==> config.mk <==
export PLATFORM = asap7
export DESIGN_NAME = countdown16_flat
export DESIGN_NICKNAME = d
export VERILOG_FILES = /design/src/rtl/countdown16_if.sv /design/src/rtl/countdown16.sv /design/src/flat_wrapper.sv
export SDC_FILE = /design/constraint.sdc
export NUM_CORES = 1
export LEC_CHECK = 0
export BUFFER_PORTS_ARGS = -buffer_cell BUFx3_ASAP7_75t_R
export CAP_MARGIN = 20
export CORE_ASPECT_RATIO = 1.5
export CORE_UTILIZATION = 30
export CORNER = BC
export CTS_CLUSTER_SIZE = 40
export DETAILED_ROUTE_END_ITERATION = 6
export SETUP_SLACK_MARGIN = 50.0
export SLEW_MARGIN = 20
export SYNTH_ARGS = -nofsm -noshare
export SYNTH_HDL_FRONTEND = slang
export SYNTH_SLANG_ARGS = --single-unit
==> constraint.sdc <==
# times in ps, capacitances in fF
create_clock -name clk -period 215 [get_ports clk]
set_input_delay 10.75 -clock clk [delete_from_list [all_inputs] [get_ports clk]]
set_output_delay 10.75 -clock clk [all_outputs]
set_load 10 [all_outputs]
==> src/rtl/countdown16_if.sv <==
`default_nettype none
// ============================================================================
// Module      : countdown16_if
// Description : Control/status bundle for the countdown16 interval timer.
// Revision    : 1.0 - initial release
// ============================================================================
interface countdown16_if #(
    parameter int WIDTH = 16
);
    logic             load;
    logic [WIDTH-1:0] load_val;
    logic             en;
    logic             mode;
    logic [WIDTH-1:0] Q;
    logic             tc;
    logic             busy;
    logic             done;

    modport master (
        output load, load_val, en, mode,
        input  Q, tc, busy, done
    );

    modport slave (
        input  load, load_val, en, mode,
        output Q, tc, busy, done
    );
endinterface
`default_nettype wire

==> src/rtl/countdown16.sv <==
`default_nettype none
// ============================================================================
// Module      : countdown16
// Description : Loadable down-counter/timer with prescaler, one-shot and
//               auto-reload modes, and a registered terminal-count pulse.
// Revision    : 1.0 - initial release
// ============================================================================
module countdown16 #(
    parameter int WIDTH    = 16,
    parameter int PRESCALE = 1
) (
    input  wire logic         clk,
    input  wire logic         rst,
    countdown16_if.slave      bus
);

    localparam int              c_PW      = (PRESCALE > 1) ? $clog2(PRESCALE) : 1;
    localparam logic [c_PW-1:0] c_PS_LAST = c_PW'(PRESCALE - 1);

    typedef enum logic [1:0] {
        S_IDLE = 2'd0,
        S_RUN  = 2'd1,
        S_DONE = 2'd2
    } state_t;

    state_t           r_state, w_state_nxt;
    logic [WIDTH-1:0] r_q, w_q_nxt;
    logic [WIDTH-1:0] r_reload, w_reload_nxt;
    logic [c_PW-1:0]  r_ps, w_ps_nxt;
    logic             r_tc, w_tc_nxt;
    logic             w_tick;

    assign w_tick = (r_state == S_RUN) && bus.en && (r_ps == c_PS_LAST);

    always_ff @(posedge clk or negedge rst) begin
        if (!rst) begin
            r_state  <= S_IDLE;
            r_q      <= '0;
            r_reload <= '0;
            r_ps     <= '0;
            r_tc     <= 1'b0;
        end else begin
            r_state  <= w_state_nxt;
            r_q      <= w_q_nxt;
            r_reload <= w_reload_nxt;
            r_ps     <= w_ps_nxt;
            r_tc     <= w_tc_nxt;
        end
    end

    always_comb begin
        w_state_nxt  = r_state;
        w_q_nxt      = r_q;
        w_reload_nxt = r_reload;
        w_ps_nxt     = r_ps;
        w_tc_nxt     = 1'b0;

        // Load overrides everything, including a coincident terminal tick.
        if (bus.load) begin
            w_q_nxt      = bus.load_val;
            w_reload_nxt = bus.load_val;
            w_ps_nxt     = '0;
            w_state_nxt  = (bus.load_val != '0) ? S_RUN : S_IDLE;
        end else begin
            case (r_state)
                S_RUN: begin
                    if (w_tick) begin
                        w_ps_nxt = '0;
                        if (r_q == WIDTH'(1)) begin
                            w_tc_nxt = 1'b1;
                            if (bus.mode) begin
                                w_q_nxt = r_reload;
                            end else begin
                                w_q_nxt     = '0;
                                w_state_nxt = S_DONE;
                            end
                        end else begin
                            w_q_nxt = r_q - WIDTH'(1);
                        end
                    end else if (bus.en) begin
                        w_ps_nxt = r_ps + c_PW'(1);
                    end
                end
                default: begin
                end
            endcase
        end
    end

    assign bus.Q    = r_q;
    assign bus.tc   = r_tc;
    assign bus.busy = (r_state == S_RUN);
    assign bus.done = (r_state == S_DONE);

endmodule
`default_nettype wire

==> src/flat_wrapper.sv <==
// flat-port wrapper written by rule: the top's interface ports become plain ports
module countdown16_flat 
#(
    parameter int WIDTH    = 16,
    parameter int PRESCALE = 1
)
  (clk, rst, bus_load, bus_load_val, bus_en, bus_mode, bus_Q, bus_tc, bus_busy, bus_done);
  countdown16_if #(.WIDTH(WIDTH)) bus_i ();
  input  wire logic clk;
  input  wire logic rst;
  input wire logic [$bits(bus_i.load)-1:0] bus_load;
  input wire logic [$bits(bus_i.load_val)-1:0] bus_load_val;
  input wire logic [$bits(bus_i.en)-1:0] bus_en;
  input wire logic [$bits(bus_i.mode)-1:0] bus_mode;
  output wire logic [$bits(bus_i.Q)-1:0] bus_Q;
  output wire logic [$bits(bus_i.tc)-1:0] bus_tc;
  output wire logic [$bits(bus_i.busy)-1:0] bus_busy;
  output wire logic [$bits(bus_i.done)-1:0] bus_done;
  assign bus_i.load = bus_load;
  assign bus_i.load_val = bus_load_val;
  assign bus_i.en = bus_en;
  assign bus_i.mode = bus_mode;
  assign bus_Q = bus_i.Q;
  assign bus_tc = bus_i.tc;
  assign bus_busy = bus_i.busy;
  assign bus_done = bus_i.done;
  countdown16 #(.WIDTH(WIDTH), .PRESCALE(PRESCALE)) u_core (.clk(clk), .rst(rst), .bus(bus_i));
endmodule
==> flow_metrics.tcl, run 1 <==
set metrics [dict create \
    run_status "completed" \
    slew-limit-headroom_pct 63.0 \
    end_kind "flop" \
    tightest_slew_ps 118 \
    fp-row-count 45 \
    place.gp.congestion 0.557 \
    max_freq_ghz 5.57 \
    grt_max_degree 37 \
    overflow 0 \
    routed-wl-m4_um 39 \
    worstHoldStart "bus_en" \
    fin_nets 366 \
    arrival_ps 208 \
    r2r_end "u_core.bus.Q[9]" \
    cellLeakagePower_uw 0.0229 \
    r2r_start "u_core.bus.Q[7]" \
    slew_viol_final 0 \
    die_area_um2 145 \
    synth_warnings 1 \
    numCtsBuffers 5 \
    cts_max_level 2 \
    routedWlPerCell_um 1.59 \
    max-vdd-ir-drop_mv 3.58 \
    nFillCells 532 \
    multi_input_area_um2 15.0 \
    first_pass_iters 4 \
    holdWs_ps 0.820 \
    syn2layout_area_growth_pct 48.4 \
    grt_pass1_wl_um 1100 \
    wl_m2_um 244 \
    dp_hpwl_um 500 \
    cts_tree "built" \
    rsz0062_at_grt "yes" \
    synth_cells 204 \
    drc 0 \
    drive_gt1_share_pct 50.3 \
    die_h_um 14.2 \
    ioPinCount 40 \
    clkSlewWorstSetupHoldPaths_ps 17 \
    reg2reg_slack_ps 35 \
    synth_cell_types 36 \
    coreArea_um2 98.4 \
    reg2reg_depth 5 \
    route.m3.wl_um 380 \
    start_util_pct 30.5 \
    clk_latency_ps 42 \
    viasPerCell 5.53 \
    worstSetupPathType "reg -> reg" \
    cts_root_buf "BUFx4" \
    min_to "u_core.r_ps" \
    period_share_pct 83.5 \
    seqCellArea_um2 13.6 \
    maxCapViolations 0 \
    final_hold_viol_count 0 \
    p_per_area_nw_per_um2 14800 \
    synth-seq-cells 36 \
    fin_total_pwr_uw 660 \
    min_period_ps 180 \
    cts_buffer_depth 2 \
    crit_required_ps 243 \
    wirelength_um 695 \
    die-width_um 10.2 \
    antenna_left 0 \
    setup_viol 0 \
    hold_class "in -> reg" \
    synth_area_per_cell_um2 0.147 \
    fin_skew_ps 3.15 \
    cts_num_sinks 36 \
    track_usage_pct 6.06 \
    first_global_vias 2363 \
    setup-tns-final_ps 0 \
    port_buffers 39 \
    hold_depth 4 \
    yosysSeqAreaShare_pct 45.5 \
    synthesis.area_um2 30.0 \
    cp-start-kind "flop" \
    antenna_cells 0 \
    num_vias 2410 \
    path_max_fanout 5 \
    drtIter0Drc 32 \
]
## how the worst max path moves through the flow
stage	from	cells past startpoint	to	slack [ps]
floorplan	u_core.bus.Q[0]	5	u_core.bus.Q[7]	25
global placement	u_core.r_state[0]	5	u_core.bus.Q[6]	18
detailed placement	u_core.r_state[0]	5	u_core.bus.Q[6]	15
CTS	u_core.bus.Q[0]	5	u_core.bus.Q[7]	37
global route	u_core.bus.Q[7]	5	u_core.bus.Q[9]	34
finish	u_core.bus.Q[7]	5	u_core.bus.Q[9]	35
## worst max-delay path, stage by stage (launching register included)
cell and delay [ps]:
DFFASRHQNx1 46, AND4x1 31, AND3x4 23, AND3x4 23
AND2x4 17, AO221x2 24
## layout make-up
class	instances	area share [%]
sequential	36	30.7
inverter	36	3.64
tie	36	3.54
multi-input combinational	125	33.8
clock buffer	8	1.87
timing repair buffer	105	20.6
tap	90	5.90
## power by group
group / switching (µW) / total [µW] / internal [µW]
registers: 12.7 / 235 / 222
clock network: 82.7 / 171 / 88.3
logic: 135 / 254 / 118
## placed cells by master (no fill, tap or decap), types with 2 or more instances in the layout
master,instances
OAI21x1,2
AND2x4,5
BUFx2,27
AO221x2,7
OR3x1,3
TIEHIx1,36
BUFx4f,2
BUFx6f,5
BUFx4,5
INVx1,34
OR4x1,2
AOI21x1,2
AND3x4,2
OA211x2,5
AO32x1,4
AND3x1,5
AO221x1,2
AO21x1,22
NAND2x1,4
OR5x1,2
XNOR2x2,9
BUFx3,73
AND4x1,3
AND5x2,2
NOR2x1,9
NAND3x2,2
AND2x2,16
AND4x2,5
AOI221x1,4
DFFASRHQNx1,36
## sequential cells by signal, indices dropped and copies added (netlist names)
signal / cells
u_core.r_state: 2
u_core.r_reload: 16
u_core.r_ps: 1
u_core.bus.tc: 1
u_core.bus.Q: 16
## kinds of logic (layout without fill, tap and decap cells)
| logic type | count (synthesis) | count (layout) | synth area share [%] |
|---|---|---|---|
| buf+inv | 43 | 149 | 7.34 |
| flops | 36 | 36 | 45.5 |
| compound gates | 50 | 50 | 19.7 |
| simple gates | 63 | 64 | 21.4 |
| xor+xnor | 11 | 11 | 5.93 |
| other cells | 1 | 36 | 0.146 |
## Yosys cell counts, drive strengths merged
cell type	instances	area share, %
AND2	20	6.2
XNOR2	10	5.4
INV	36	5.3
OA211	5	1.9
OR4	2	0.68
OR3	3	0.88
NAND2	5	1.5
AND3	8	2.8
AO21	22	6.4
AND4	8	2.9
NAND3	2	1.1
OR2	1	0.29
XOR2	1	0.53
OR5	2	0.78
BUF	7	2.0
AO32	4	1.6
OAI21	2	0.78
AND5	2	1.4
AOI221	4	2.7
NOR2	10	2.9
AO22	1	0.44
DFFASRHQN	36	46
OA21	1	0.34
TIEHI	1	0.15
AOI21	2	0.78
AO221	9	4.7
## what timing repair did
| item | CTS | global route |
|---|---|---|
| cloned | 1 | 0 |
| endpoints found under the setup margin | 19 | 18 |
| pin swaps | 16 | 9 |
| gates resized for setup | 7 | 3 |
| setup buffers | 13 | 10 |
| endpoints found under the hold margin | 66 | 0 |
| hold buffers | 25 | 0 |
## routing by layer
layer	vias to the layer above	track usage (%)	share of wire, %
M5	0	2.25	4.6
M4	28	1.78	5.6
M1	946	-	-
M7	-	0	0
M3	107	13.5	55
M2	1329	11.7	35
M6	0	0	0
## per-stage QoR
| step | std cells | area (µm²) | setup slack (ps) | utilization (%) |
|---|---|---|---|---|
| finish | 436 | 44.5 | 35.4 | 45.2 |
| global route | 436 | 44.5 | 33.6 | 45.2 |
| CTS | 426 | 43.3 | 37.4 | 44.0 |
| detailed placement | 379 | 38.8 | 15.3 | 39.4 |
| global placement | 379 | 38.8 | 17.7 | 39.4 |
| floorplan | 239 | 31.8 | 24.9 | - |
Note: power is estimated with default switching activity, not from simulation.
==> run 2: changes to the inputs <==
Settings changed: ABC_AREA from default to 1.
Clock period 215 ps to 160 ps, I/O delays scaled along.
==> run 2 against run 1 <==
Effect of this change:
- the flow now finishes with violations (setup timing)
- utilization up 3.4 points
- maximum frequency rose by 2.9%
- final area rose by 35%
- register-to-register slack got worse by 50 ps
- worst setup slack got worse by 50 ps
- critical path depth up 2
- hold slack better by 0.33 ps
- critical endpoint is now u_core.r_state[1]
==> flow_metrics.tcl, run 2 <==
set metrics [dict create \
    run_status "finished with violations" \
    violations "setup timing" \
    die_area_um2 178 \
    overflow 0 \
    reg2reg_slack_ps -14 \
    crit_path_max_incr_delay_ps 52 \
    cellLeakagePower_uw 0.0353 \
    first_global_vias 3154 \
    cts_root_buf "BUFx4" \
    synthArstFlopShare_pct 100 \
    fp-row-count 50 \
    cpMostUsedCell "BUFx6f" \
    rsz0062_at_grt "yes" \
    end_kind "flop" \
    ioPinCount 40 \
    synth-seq-cells 36 \
    synth.top_cell.area_share_pct 35.7 \
    synth_cell_types 30 \
    first_pass_iters 3 \
    crit_path_cell_trace "NAND2x2, NOR2x2, BUFx6f, NAND3x2, BUFx6f, OR4x1, AOI21x1" \
    yosysSeqAreaShare_pct 35.7 \
    die_h_um 15.8 \
    p_per_area_nw_per_um2 19400 \
    synth_largest_area_cell "DFFASRHQNx1" \
    min_to "u_core.bus.Q[12]" \
    slew_viol_final 0 \
    grt_pass1_wl_um 1510 \
    cts_buffer_depth 2 \
    tightest_slew_ps 125 \
    worstHoldStart "bus_load_val[12]" \
    min_period_ps 174 \
    antenna_left 0 \
    cts_num_sinks 36 \
    arrival_ps 202 \
    synth_warnings 1 \
    synth_area_per_cell_um2 0.132 \
    num_vias 3073 \
    synthesis.area_um2 38.3 \
    path_max_fanout 6 \
    nFillCells 645 \
    routedWlPerCell_um 1.55 \
    track_usage_pct 6.73 \
    drive_gt1_share_pct 51.4 \
    layout_commonest_cell "BUFx3" \
    fin_total_pwr_uw 1170 \
    antenna_cells 0 \
    hold_depth 5 \
    clk_latency_ps 42 \
    reg2reg_depth 7 \
    worstSetupPathType "reg -> reg" \
    dp_hpwl_um 677 \
    synth_cells 289 \
    cts_max_level 2 \
    coreArea_um2 124 \
    clkSlewWorstSetupHoldPaths_ps 18 \
    period_share_pct 109 \
    syn2layout_area_growth_pct 57.4 \
    numCtsBuffers 5 \
    cp-start-kind "flop" \
    viasPerCell 5.33 \
    place_ws_ps -16.9 \
    die-width_um 11.2 \
    grt_max_degree 37 \
    start_util_pct 30.9 \
    synthFlopType "DFFASRHQNx1" \
    maxCapViolations 0 \
    yosysMostFrequentCell "INVx1" \
    final_hold_viol_count 0 \
    fin_nets 497 \
    crit_required_ps 187 \
    drtIter0Drc 39 \
    synthTopCellsByCount "40 x INVx1, 39 x NOR2x1, 36 x DFFASRHQNx1" \
    hold_class "in -> reg" \
    setup_viol 19 \
    layout_common_cells "89 x BUFx3, 36 x DFFASRHQNx1, 36 x TIEHIx1" \
    worst_slack_ps -14.5 \
    drc 0 \
    cts_tree "built" \
    r2r_end "u_core.r_state[1]" \
    cp_slowest_cell "DFFASRHQNx1" \
    holdWs_ps 1.15 \
    port_buffers 39 \
    slew-limit-headroom_pct 60.9 \
    fin_skew_ps 3.21 \
    max-vdd-ir-drop_mv 4.38 \
    synthTopCellsByArea "DFFASRHQNx1 36%, NOR2x1 8.9%, NAND2x1 6.9%" \
    place.gp.congestion 0.545 \
    r2r_start "u_core.bus.Q[4]" \
    max_freq_ghz 5.73 \
    wirelength_um 897 \
]
run 2: where the power goes:
group / switching (µW) / internal (µW) / leakage (µW)
combinational: 308 / 293 / 0.0306
sequential: 30.3 / 305 / 0.00415
clock: 111 / 119 / 0.000620
total: 450 / 717 / 0.0353
run 2: area by class of cell:
type | instances | area [µm²] | share of cell area (%)
sequential | 36 | 13.6 | 22.7
clock buffer | 8 | 0.831 | 1.38
inverter | 47 | 2.51 | 4.16
tie | 36 | 1.57 | 2.62
timing repair buffer | 153 | 15.8 | 26.2
multi-input combinational | 197 | 22.9 | 38.1
tap | 100 | 2.92 | 4.84
run 2: timing repair:
item | in CTS | in global routing
hold buffers | 26 | 0
resized for setup | 78 | 17
gates cloned | 1 | 0
endpoints found under the hold margin | 65 | 0
pin swaps | 26 | 21
setup endpoints to repair | 39 | 39
setup buffers | 24 | 9
run 2: worst max-delay path, delay by kind of cell, from the launching register on:
| kind | cells | cell delay, ps |
|---|---|---|
| compound gates | 1 | 10 |
| buf+inv | 2 | 34 |
| flops | 1 | 52 |
| simple gates | 4 | 62 |
run 2: logic make-up (layout without fill, tap and decap cells):
family,count (synthesis),after routing,synth area share [%]
AND/OR/NAND/NOR,131,131,37.7
other,1,36,0.114
buffers and inverters,55,208,7.36
flip-flops,36,36,35.7
XOR/XNOR,5,5,2.10
AO/OA/AOI/OAI,61,61,17.0
run 2: worst max-delay path by stage:
stage,endpoint,from
after floorplan,u_core.bus.Q[10],u_core.bus.Q[1]
after global placement,u_core.bus.Q[8],u_core.bus.Q[4]
after detailed placement,u_core.bus.Q[10],u_core.bus.Q[4]
after CTS,u_core.bus.Q[11],u_core.bus.Q[1]
after global routing,u_core.r_state[1],u_core.bus.Q[4]
final,u_core.r_state[1],u_core.bus.Q[4]
run 2: metal layers:
| layer | track usage (%) | wire length (µm) | vias up |
|---|---|---|---|
| M7 | 0 | 0 | - |
| M6 | 0 | 0 | 0 |
| M5 | 2.21 | 31 | 0 |
| M4 | 1.03 | 37 | 31 |
| M3 | 16.0 | 524 | 98 |
| M2 | 12.8 | 304 | 1702 |
| M1 | - | - | 1242 |
run 2: through the flow:
stage          setup TNS, ps  instances  instance area [µm²]  utilization (%)
2_1_floorplan           -468        324                 40.1                -
3_3_place_gp            -118        509                 50.8             41.0
3_5_place_dp            -143        509                 50.8             41.0
4_1_cts                 -149        568                 58.5             47.2
5_1_grt                 -301        577                 60.2             48.6
6_report                -183        577                 60.2             48.6
==> run 3: changes to the inputs <==
Settings changed: MAX_ROUTING_LAYER from default to M5.
==> run 3 against run 2 <==
Effect of this change:
- the run still ends with setup timing unresolved
- critical endpoint unchanged
- critical path depth stayed put
- count of clock-buffer cells in the layout unchanged
- routed wire length fell by 0.67%
- critical path type unchanged
- via count shrank 0.65%
- combinational power is essentially flat
- non-clock buffer count decreased by 3
- sequential share of layout area up 0.24 points
- flip-flop and latch count is the same
- worst setup slack better by 1.4 ps
- global-route usage is 1.9 points higher
==> flow_metrics.tcl, run 3 (synthesis results as in run 2) <==
set metrics [dict create \
    cts_num_sinks 36 \
    start_util_pct 30.9 \
    utilization_pct 48.1 \
    fin_nets 494 \
    first_pass_iters 3 \
    routed-wl-m4_um 35 \
    fin_skew_ps 2.70 \
    cts_max_level 2 \
    cp_slowest_cell "DFFASRHQNx1" \
    ioPinCount 40 \
    first_global_vias 3122 \
    wl_m2_um 301 \
    clk_latency_ps 42 \
    nFillCells 637 \
    grt_pass1_wl_um 1500 \
    fp-row-count 50 \
    path_delay_family "simple AND/OR/NAND/NOR gates" \
    place_inst 509 \
    p_per_area_nw_per_um2 19600 \
    cpMostUsedCell "BUFx6f" \
    cts_root_buf "BUFx4" \
    drtIter0Drc 26 \
    run_status "finished with violations" \
    num_vias 3053 \
    cp-start-kind "flop" \
    holdWs_ps 1.48 \
    cts_tree "built" \
    grt_max_degree 37 \
    crit_required_ps 188 \
    track_usage_pct 8.66 \
    antenna_cells 0 \
    crit_start "u_core.bus.Q[4]" \
    antenna_left 0 \
    final_hold_viol_count 0 \
    max-vdd-ir-drop_mv 4.38 \
    crit_path_cell_trace "NAND2x2, NOR2x2, BUFx6f, NAND3x2, BUFx6f, OR4x1, AOI21x1" \
    min_period_ps 173 \
    setup_viol 19 \
    hold_class "in -> reg" \
    arrival_ps 201 \
    clkSlewWorstSetupHoldPaths_ps 17 \
    layout_common_cells "88 x BUFx3, 36 x DFFASRHQNx1, 36 x TIEHIx1" \
    layout_commonest_cell "BUFx3" \
    place.gp.congestion 0.594 \
    drc 0 \
    worstHoldStart "bus_load_val[13]" \
    worst_slack_ps -13.1 \
    rsz0062_at_grt "yes" \
    crit_path_max_incr_delay_ps 52 \
    path_buf_inv 2 \
    maxCapViolations 0 \
    die-width_um 11.2 \
    viasPerCell 5.32 \
    port_buffers 39 \
    cellLeakagePower_uw 0.0346 \
    path_max_fanout 6 \
    dp_hpwl_um 678 \
    cts_buffer_depth 2 \
    die_area_um2 178 \
    wirelength_um 891 \
    coreArea_um2 124 \
    die_h_um 15.8 \
    slew_viol_final 0 \
    route.m3.wl_um 520 \
    end_kind "flop" \
    overflow 0 \
    r2r_start "u_core.bus.Q[4]" \
    slew-limit-headroom_pct 60.6 \
    setup-tns-final_ps -154 \
    worstSetupPathType "reg -> reg" \
    violations "setup timing" \
    fin_cells 574 \
    routedWlPerCell_um 1.55 \
    tightest_slew_ps 126 \
    max_freq_ghz 5.78 \
    syn2layout_area_growth_pct 55.8 \
    drive_gt1_share_pct 50.6 \
    period_share_pct 108 \
    numCtsBuffers 5 \
]
-- run 3: path summary, 6_finish.rpt --
check / cells after the start / end / slack, ps
max: 7 / u_core.r_state[1] / -13
min: 4 / u_core.r_reload[13] / 1
max reg2reg: 7 / u_core.r_state[1] / -13
min reg2reg: 3 / u_core.bus.Q[5] / 48
max in group asynchronous: 3 / u_core.bus.Q[3] / 124
min in group asynchronous: 3 / u_core.bus.tc / 7
-- run 3: final cells by class --
type                       instances  area [µm²]  share of cell area, %
tie                               36        1.57                   2.64
inverter                          47        2.51                   4.21
timing repair buffer             150        15.4                   25.9
multi-input combinational        197        22.7                   38.1
sequential                        36        13.6                   22.9
clock buffer                       8       0.831                   1.39
tap                              100        2.92                   4.89
-- run 3: per-layer routing --
| metal | share of wire (%) | global-route usage, % |
|---|---|---|
| M3 | 58 | 15.9 |
| M4 | 3.9 | 1.20 |
| M2 | 34 | 12.5 |
| M5 | 3.8 | 2.25 |
| M7 | 0 | - |
| M6 | 0 | - |
-- run 3: through the flow --
stage / instance area [µm²] / setup WS, ps / total power (µW)
global placement: 50.8 / -14.2 / 800
CTS: 58.6 / -11.3 / 1150
floorplan: 40.1 / -32.3 / 657
global route: 59.6 / -17.6 / 1200
finish: 59.6 / -13.1 / 1170
detailed placement: 50.8 / -17.0 / 803
-- run 3: repair_timing --
action,in CTS,in global routing
cloned,1,0
hold buffers,26,0
setup buffers,23,7
pin swaps,27,2
setup endpoints to repair,39,39
hold endpoints to repair,65,0
gates resized for setup,80,6
-- run 3: worst min-delay path, stage by stage --
cell and delay [ps]:
BUFx2 11, BUFx3 12, AND2x2 13, AO21x1 13
-- run 3: power by group --
part,total [µW],switching [µW],internal (µW)
Clock,231,113,119
Sequential,336,30.5,305
Combinational,600,306,294
Total,1170,450,718
